`src/rtl/debug_run_ctrl.sv`:
```
// CPU run controller: gates the CPU clock enable for halt, free run, debounced single step and counted burst.
// cpu_en is combinational from registered state; step press to pulse takes 2 + DB_CYCLES + 1 clocks.
module debug_run_ctrl #(
  parameter int DB_CYCLES = 200000
) (
  input  logic        clk,
  input  logic        rst,
  input  logic        run_sw,
  input  logic        step_btn,
  input  logic        cnt_load,
  input  logic [15:0] cnt_val,
  input  logic        halt_req,
  input  logic        bp_en,
  input  logic [31:0] bp_addr,
  input  logic [31:0] pc,
  output logic        cpu_en,
  output logic [1:0]  state,
  output logic        bp_hit,
  output logic [15:0] burst_left,
  output logic [31:0] step_cnt
);

  localparam int CW = (DB_CYCLES > 2) ? $clog2(DB_CYCLES) : 1;
  localparam logic [CW-1:0] DB_LAST = CW'(DB_CYCLES - 1);

  typedef enum logic [1:0] {
    IDLE  = 2'b00,
    RUN   = 2'b01,
    STEP  = 2'b10,
    BURST = 2'b11
  } state_t;

  state_t        st;
  logic          sync1, sync2;
  logic          db_level, db_prev;
  logic [CW-1:0] db_cnt;
  logic          bp_skip;
  logic          step_edge;
  logic          bp_raw, bp_match, bp_set;

  assign state     = st;
  assign step_edge = db_level & ~db_prev;
  assign bp_raw    = bp_en && (pc == bp_addr);
  // The skip lets a resumed run execute the instruction it previously stopped on.
  assign bp_match  = bp_raw & ~bp_skip;
  assign bp_set    = ~halt_req & (((st == RUN) & bp_match) | ((st == BURST) & bp_raw));

  always_comb begin
    cpu_en = 1'b0;
    unique case (st)
      IDLE:    cpu_en = 1'b0;
      RUN:     cpu_en = ~bp_match & ~halt_req;
      STEP:    cpu_en = ~halt_req;
      BURST:   cpu_en = ~bp_raw & ~halt_req;
      default: cpu_en = 1'b0;
    endcase
  end

  always_ff @(posedge clk or negedge rst) begin
    if (!rst) begin
      sync1    <= 1'b0;
      sync2    <= 1'b0;
      db_level <= 1'b0;
      db_prev  <= 1'b0;
      db_cnt   <= '0;
    end else begin
      sync1   <= step_btn;
      sync2   <= sync1;
      db_prev <= db_level;
      if (sync2 == db_level) begin
        db_cnt <= '0;
      end else if (db_cnt == DB_LAST) begin
        db_level <= sync2;
        db_cnt   <= '0;
      end else begin
        db_cnt <= db_cnt + 1'b1;
      end
    end
  end

  always_ff @(posedge clk or negedge rst) begin
    if (!rst) begin
      st         <= IDLE;
      bp_skip    <= 1'b0;
      bp_hit     <= 1'b0;
      burst_left <= '0;
      step_cnt   <= '0;
    end else begin
      step_cnt <= step_cnt + {31'b0, cpu_en};
      if (bp_set)
        bp_hit <= 1'b1;
      else if (!run_sw)
        bp_hit <= 1'b0;

      unique case (st)
        IDLE: begin
          if (!halt_req) begin
            if (run_sw && !bp_hit) begin
              st      <= RUN;
              bp_skip <= 1'b1;
            end else if (cnt_load && (cnt_val != 16'd0)) begin
              st         <= BURST;
              burst_left <= cnt_val;
            end else if (step_edge) begin
              st <= STEP;
            end
          end
        end
        RUN: begin
          bp_skip <= 1'b0;
          if (halt_req || bp_match || !run_sw)
            st <= IDLE;
        end
        STEP: st <= IDLE;
        BURST: begin
          if (halt_req || bp_raw) begin
            st         <= IDLE;
            burst_left <= '0;
          end else begin
            burst_left <= burst_left - 16'd1;
            if (burst_left == 16'd1)
              st <= IDLE;
          end
        end
        default: st <= IDLE;
      endcase
    end
  end

endmodule

```
`config.mk`:
```
export PLATFORM = ihp-sg13g2
export DESIGN_NAME = debug_run_ctrl
export DESIGN_NICKNAME = d
export VERILOG_FILES = /design/src/rtl/debug_run_ctrl.sv
export SDC_FILE = /design/constraint.sdc
export NUM_CORES = 1
export LEC_CHECK = 0
export ABC_AREA = 0
export BUFFER_PORTS_ARGS = -buffer_cell sg13g2_buf_4
export CELL_PAD_IN_SITES_DETAIL_PLACEMENT = 0
export CELL_PAD_IN_SITES_GLOBAL_PLACEMENT = 1
export CORE_MARGIN = 18
export CORE_UTILIZATION = 44
export CTS_CLUSTER_DIAMETER = 100
export DETAILED_ROUTE_END_ITERATION = 12
export PLACE_DENSITY_LB_ADDON = 0.1
export SLEW_MARGIN = 20
export SYNTH_ARGS = -nofsm -noshare
export SYNTH_HDL_FRONTEND = slang
export SYNTH_SLANG_ARGS = --single-unit
```
`constraint.sdc`:
```
create_clock -name clk -period 2.3 [get_ports clk]
set_input_delay 0.115 -clock clk [delete_from_list [all_inputs] [get_ports clk]]
set_output_delay 0.115 -clock clk [all_outputs]
set_load 0.02 [all_outputs]
```
==> results of run 1 <==
-- worst max-delay path by stage --
| stage | start | endpoint | slack (ns) | cells past startpoint |
|---|---|---|---|---|
| 3_3_place_gp | pc[4] | step_cnt[18] | 0.53 | 10 |
| 6_report | db_cnt[0] | db_cnt[17] | 0.57 | 7 |
| 3_5_place_dp | bp_addr[0] | step_cnt[18] | 0.48 | 10 |
| 4_1_cts | db_cnt[0] | db_cnt[17] | 0.54 | 7 |
| 5_1_grt | db_cnt[0] | db_cnt[17] | 0.34 | 7 |
| 2_1_floorplan | step_cnt[16] | step_cnt[31] | 0.82 | 7 |
-- state kept, by name, indices dropped and copies added, names as in the netlist --
| register | cells |
|---|---|
| bp_hit | 1 |
| burst_left | 16 |
| state | 2 |
| bp_skip | 1 |
| db_cnt | 18 |
| db_level | 1 |
| step_cnt | 32 |
| sync1 | 1 |
| db_prev | 1 |
| sync2 | 1 |
-- power breakdown --
part           switching, mW  internal [mW]  total, mW
Combinational          0.374          0.394      0.768
Clock                  0.360          0.532      0.892
Sequential             0.138           1.98       2.12
Total                  0.872           2.91       3.78
-- metrics by stage --
step / instances / instance area, sq um / power (mW) / hold WS (ns) / setup WS [ns]
after floorplan: 450 / 7420 / 2.48 / 0.147 / 0.822
after global placement: 597 / 9430 / 2.88 / 0.185 / 0.527
after detailed placement: 597 / 9430 / 2.89 / 0.185 / 0.482
after CTS: 636 / 10100 / 3.81 / 0.00380 / 0.540
after global routing: 636 / 10100 / 3.95 / 0.0129 / 0.342
final: 636 / 10100 / 3.78 / 0.0191 / 0.575
-- metal layers --
layer   track usage (%)  part of all wire, %  up-vias
Metal2             21.5                   55     1597
Metal4                0                  1.1        0
Metal5                0                    0        -
Metal1                -                    -     1966
Metal3             12.8                   44       39
-- cells by family after synthesis --
logic type | Yosys count | synth area share, %
and+or+nand+nor | 193 | 23.8
DFF | 74 | 48.8
muxes | 2 | 0.489
buffers and inverters | 52 | 5.01
AOI/OAI and AO/OA | 53 | 6.98
xor gates and xnor gates | 76 | 14.9
-- critical path: stages, from the launching register on --
cell	delay [ns]
sg13g2_dfrbpq_1	0.23
sg13g2_nand4_1	0.30
sg13g2_nor4_2	0.28
sg13g2_nand3_1	0.23
sg13g2_nor3_1	0.25
sg13g2_nand3_1	0.15
sg13g2_xor2_1	0.12
sg13g2_nor2_1	0.05
-- area by class of cell --
class | instances | share of cell area, %
multi-input combinational | 324 | 33.9
clock inverter | 6 | 0.323
clock buffer | 17 | 3.87
sequential | 74 | 35.8
inverter | 37 | 2.01
timing repair buffer | 178 | 24.1
-- layout by cell type, fill, tap and decap left out, types with 2 or more instances in the layout --
master	synthesis	routed
sg13g2_buf_4	3	139
sg13g2_dfrbpq_1	74	74
sg13g2_xor2_1	45	45
sg13g2_inv_1	36	42
sg13g2_nand2_1	41	41
sg13g2_nor2_1	38	38
sg13g2_xnor2_1	31	31
sg13g2_nor4_1	25	25
sg13g2_buf_1	7	23
sg13g2_nor3_1	21	21
sg13g2_o21ai_1	20	20
sg13g2_nand3_1	19	19
sg13g2_a22oi_1	16	16
sg13g2_buf_8	2	16
sg13g2_dlygate4sd3_1	0	16
sg13g2_a21oi_1	15	15
sg13g2_nor2b_1	14	14
sg13g2_nand4_1	13	13
sg13g2_nand2b_1	3	3
sg13g2_or4_1	3	3
sg13g2_and4_1	3	3
sg13g2_and3_1	3	3
sg13g2_and2_1	3	3
sg13g2_nor4_2	2	2
sg13g2_nor3_2	2	2
sg13g2_mux2_1	2	2
-- what timing repair did --
item | CTS | global route
endpoints found under the setup margin | 0 | 0
hold endpoints to repair | 18 | 0
hold buffers | 16 | 0
==> flow_metrics.py, run 1 <==
metrics = {
    "sta": {
        "worst_slew_pin_slew_ns": 0.454,
        "final.setup.tns_ns": 0,
        "max_freq_ghz": 0.580,
        "rsz0062_at_grt": "no",
        "fanout_violations": 1,
        "finalHoldViolations": 0,
        "layout_min_cycle_time_ns": 1.73,
        "post_route_clock_skew_ns": 0.0141,
        "min_period_over_period_pct": 75.0,
        "setup_violations": 0,
        "maxSlewViolCount": 0,
        "max-slew-margin-rel_pct": 81.9,
    },
    "place": {
        "placement.io_buffers": 138,
        "globalplace.congestion": 0.605,
        "hpwlAfterDp_um": 13100,
    },
    "cts": {
        "cts_root_buf": "sg13g2_buf_4",
        "clkLatencyLatePin_ns": 0.34,
        "tritoncts": "done",
        "cts_num_sinks": 74,
        "cts_made_buffers": 17,
        "htree_levels": 4,
        "clock_path_buffers": 2,
        "cts_resized": 0,
        "post-cts-setup-buffer-count": 0,
        "clk_transition_reported_paths_ns": 0.03,
    },
    "drt": {
        "avgRoutedWirePerCell_um": 25.7,
        "drt_pre_antenna_iters": 4,
        "metal3WireLength_um": 7170,
        "wirelength_metal2_um": 8990,
        "drt-vias-per-instance": 5.66,
        "drt_wl_total_um": 16300,
        "via_count": 3602,
        "wl_metal4_um": 177,
        "initial_drc_count": 125,
        "drt.antenna.violating_nets": 0,
        "detail_route.drc_violations": 0,
    },
    "synth": {
        "synth_area_sq_mm": 0.00742,
        "synth_cell_types": 32,
        "ys_seq_area_share_pct": 48.8,
        "synthMostInstantiatedCell": "sg13g2_dfrbpq_1",
        "yosys_warnings": 1,
        "yosys-top-cells-count": "sg13g2_dfrbpq_1, sg13g2_xor2_1, sg13g2_nand2_1",
        "post_synth.cell_area_avg_sq_um": 16.5,
        "synthTopCellsByArea": "sg13g2_dfrbpq_1, sg13g2_xor2_1, sg13g2_xnor2_1, sg13g2_nand2_1, sg13g2_nor2_1",
        "synth.ff_latch_count": 74,
        "ys_dominant_reg_cell": "sg13g2_dfrbpq_1",
        "mappedNetlistNets": 537,
        "synth_top_cell_by_area": "sg13g2_dfrbpq_1",
        "synth_top_area_share_pct": 48.8,
        "post_synth_inst_count": 450,
    },
    "status": {
        "failed_checks": "max-fanout violations",
        "run_status": "finished, violations left",
    },
    "hold_path": {
        "hold_end": "burst_left[1]",
        "worst_hold_path.num_cells": 3,
        "holdCritPathClass": "in2reg",
        "worstHoldStart": "cnt_val[1]",
    },
    "worst_setup_path": {
        "r2r_cells": 7,
        "crit_path_start_kind": "flop",
        "regToRegEndpoint": "db_cnt[17]",
        "path_class": "reg2reg",
        "worst_setup_path_end_kind": "flop",
        "worst_ep_arrival_time_ns": 1.94,
        "worst-r2r-setup-slack_ns": 0.57,
        "timing.critical_path.fanout_max": 5,
        "worstReg2RegStart": "db_cnt[0]",
        "critical_path_required_ns": 2.52,
    },
    "run": {
        "max_cap_violations": 0,
    },
    "grt": {
        "grt_use_total_pct": 8.32,
        "gr-total-overflow": 0,
        "grt_pass1_wl_um": 26400,
        "first_global_vias": 3898,
        "grt_max_degree": 17,
        "grt_antenna_before_repair": 0,
    },
    "power_and_ir_drop": {
        "p_leak_nw": 478,
        "vdd_ir_drop_max_v": 0.00962,
        "cellPowerDensity_mw_per_mm2": 373,
    },
    "floorplan": {
        "boundary_pins": 139,
        "die_width_um": 166,
        "num_rows": 34,
        "core_region_area_sq_mm": 0.0167,
        "die-height_um": 166,
        "n_tap_cell": 0,
        "floorplan.die_area_sq_mm": 0.0275,
        "initial_core_utilization_pct": 44.6,
    },
    "layout": {
        "fillers": 886,
        "antenna_cells_inserted": 0,
        "regArea_sq_mm": 0.00363,
        "final_core_utilization_pct": 60.8,
        "synth_to_final_area_change_pct": 36.3,
        "nNetsFinal": 719,
        "drive_gt1_share_pct": 25.3,
        "multiInputGateArea_sq_mm": 0.00343,
    },
}
Note: power is estimated with default switching activity, not from simulation.
==> run 2, diff against run 1 <==
--- a/config.mk
+++ b/config.mk
@@ -10,7 +10,7 @@
 export CELL_PAD_IN_SITES_DETAIL_PLACEMENT = 0
 export CELL_PAD_IN_SITES_GLOBAL_PLACEMENT = 1
 export CORE_MARGIN = 18
-export CORE_UTILIZATION = 44
+export CORE_UTILIZATION = 41
 export CTS_CLUSTER_DIAMETER = 100
 export DETAILED_ROUTE_END_ITERATION = 12
 export PLACE_DENSITY_LB_ADDON = 0.1
==> constraint.sdc (replaced) <==
create_clock -name clk -period 1.7 [get_ports clk]
set_input_delay 0.085 -clock clk [delete_from_list [all_inputs] [get_ports clk]]
set_output_delay 0.085 -clock clk [all_outputs]
set_load 0.02 [all_outputs]
==> run 2 against run 1 <==
Effect of this change: the flow still finishes with violations (max-fanout violations); combinational power rose by 37%; global-route usage fell by 0.30 points; fmax rose by 14%; clock-buffer cell count did not move; cell area rose by 1.3%; die area rose by 5.7%; clock skew fell by 0.0081 ns; non-clock buffer count rose by 16; register-to-register slack got worse by 0.38 ns; sequential share of layout area fell by 0.47 points; highest routed layer unchanged.
==> flow_metrics.py, run 2 (same netlist as run 1, synthesis figures left out) <==
metrics = {
    "drt": {
        "via_count": 3676,
        "wirelength_metal2_um": 9120,
        "detail_route.drc_violations": 0,
        "drt-vias-per-instance": 5.64,
        "avgRoutedWirePerCell_um": 25.1,
        "metal3WireLength_um": 7040,
        "wl_metal4_um": 209,
        "drt_wl_total_um": 16400,
        "drt.antenna.violating_nets": 0,
        "drt_pre_antenna_iters": 4,
        "initial_drc_count": 239,
    },
    "layout": {
        "antenna_cells_inserted": 0,
        "final_design_area_no_fill_sq_mm": 0.0103,
        "largest_reg_flops": 32,
        "final_cell_mix": "sg13g2_buf_4, sg13g2_dfrbpq_1, sg13g2_xor2_1",
        "reg_top3": "step_cnt (32), db_cnt (18), burst_left (16)",
        "synth_to_final_area_change_pct": 38.1,
        "regArea_sq_mm": 0.00363,
        "mostFrequentLayoutCell": "sg13g2_buf_4",
        "final_core_utilization_pct": 57.9,
        "nNetsFinal": 735,
        "fillers": 967,
        "max_flop_register": "step_cnt",
        "drive_gt1_share_pct": 25.3,
        "multiInputGateArea_sq_mm": 0.00343,
    },
    "status": {
        "run_status": "finished, violations left",
        "failed_checks": "max-fanout violations",
    },
    "floorplan": {
        "initial_core_utilization_pct": 41.9,
        "die-height_um": 171,
        "boundary_pins": 139,
        "die_width_um": 171,
        "core_region_area_sq_mm": 0.0177,
        "num_rows": 35,
        "floorplan.die_area_sq_mm": 0.0291,
        "n_tap_cell": 0,
    },
    "cts": {
        "cts_num_sinks": 74,
        "htree_levels": 4,
        "clock_path_buffers": 2,
        "post-cts-setup-buffer-count": 0,
        "cts_root_buf": "sg13g2_buf_4",
        "cts_resized": 0,
        "clkLatencyLatePin_ns": 0.33,
        "clk_transition_reported_paths_ns": 0.03,
        "tritoncts": "done",
        "cts_hold_repair.buffers": 16,
        "cts_made_buffers": 17,
    },
    "sta": {
        "worst_slew_pin_slew_ns": 0.291,
        "max_freq_ghz": 0.663,
        "fanout_violations": 1,
        "maxSlewViolCount": 0,
        "min_period_over_period_pct": 88.7,
        "post_route_clock_skew_ns": 0.00598,
        "rsz0062_at_grt": "no",
        "max-slew-margin-rel_pct": 88.4,
        "finalHoldViolations": 0,
        "setup_violations": 0,
        "final.setup.tns_ns": 0,
        "layout_min_cycle_time_ns": 1.51,
    },
    "worst_setup_path": {
        "crit_path_cell_trace": "and4_1 > nand4_1 > nor4_2 > nand3_1 > nor3_2 > nand4_1 > xnor2_1",
        "crit_path_start_kind": "flop",
        "slowest_stage": "sg13g2_dfrbpq_1",
        "worst_setup_path_end_kind": "flop",
        "worst_path_largest_cell_delay_ns": 0.22,
        "worst_ep_arrival_time_ns": 1.72,
        "timing.critical_path.mode_cell": "sg13g2_nand4_1",
        "timing.critical_path.fanout_max": 3,
        "critical_path_required_ns": 1.91,
        "path_class": "reg2reg",
    },
    "power_and_ir_drop": {
        "vdd_ir_drop_max_v": 0.00413,
        "p_leak_nw": 539,
        "power_mw": 5.10,
        "cellPowerDensity_mw_per_mm2": 497,
    },
    "grt": {
        "grt_antenna_before_repair": 0,
        "grt_max_degree": 17,
        "grt_pass1_wl_um": 26500,
        "first_global_vias": 3944,
        "grt_use_total_pct": 8.02,
        "gr-total-overflow": 0,
    },
    "hold_path": {
        "holdCritPathClass": "in2reg",
    },
    "place": {
        "globalplace.congestion": 0.587,
        "placedInstanceArea_sq_mm": 0.00957,
        "hpwlAfterDp_um": 13400,
        "placement.io_buffers": 138,
    },
    "run": {
        "max_cap_violations": 0,
    },
}
[run 2: cell count changes in the layout (fill, tap and decap cells not counted)]
cell,delta
sg13g2_buf_2,+2
sg13g2_buf_4,+2
sg13g2_buf_1,+12
[run 2: critical path, delay by kind of cell, from the launching register on]
family | cells | cell delay, ns
XOR/XNOR | 1 | 0.12
flip-flops | 1 | 0.22
AND/OR/NAND/NOR | 6 | 1.07
[run 2: layout make-up]
| cell class | count | area share, % |
|---|---|---|
| Multi-Input combinational cell | 324 | 33.4 |
| Clock inverter | 6 | 0.319 |
| Timing Repair Buffer | 194 | 25.1 |
| Sequential cell | 74 | 35.4 |
| Clock buffer | 17 | 3.82 |
| Inverter | 37 | 1.98 |
[run 2: per-stage QoR]
step | instances | hold slack, ns | setup slack (ns)
floorplan | 450 | 0.117 | 0.222
global placement | 613 | 0.178 | 0.0840
detailed placement | 613 | 0.177 | 0.0799
CTS | 652 | 0.00648 | 0.168
global route | 652 | 0.0166 | 0.0421
finish | 652 | 0.0131 | 0.192
[run 2: where the power goes]
part / internal, mW / switching, mW
clock: 0.718 / 0.459
combinational: 0.541 / 0.512
sequential: 2.68 / 0.191
total: 3.94 / 1.16
[run 2: layer usage]
metal	track usage, %	vias to the layer above	part of all wire, %
Metal1	-	2001	-
Metal2	20.6	1627	56
Metal3	12.4	48	43
Metal4	0	0	1.3
Metal5	0	-	0
[run 2: worst paths after layout]
path	startpoint	endpoint	slack, ns	depth (start not counted)
min in group asynchronous	rst	step_cnt[0]	0.07	2
max reg2reg	step_cnt[16]	step_cnt[31]	0.19	7
max in group asynchronous	rst	burst_left[11]	1.18	3
min reg2reg	sync1	sync2	0.20	0
max	step_cnt[16]	step_cnt[31]	0.19	7
min	halt_req	bp_hit	0.01	4
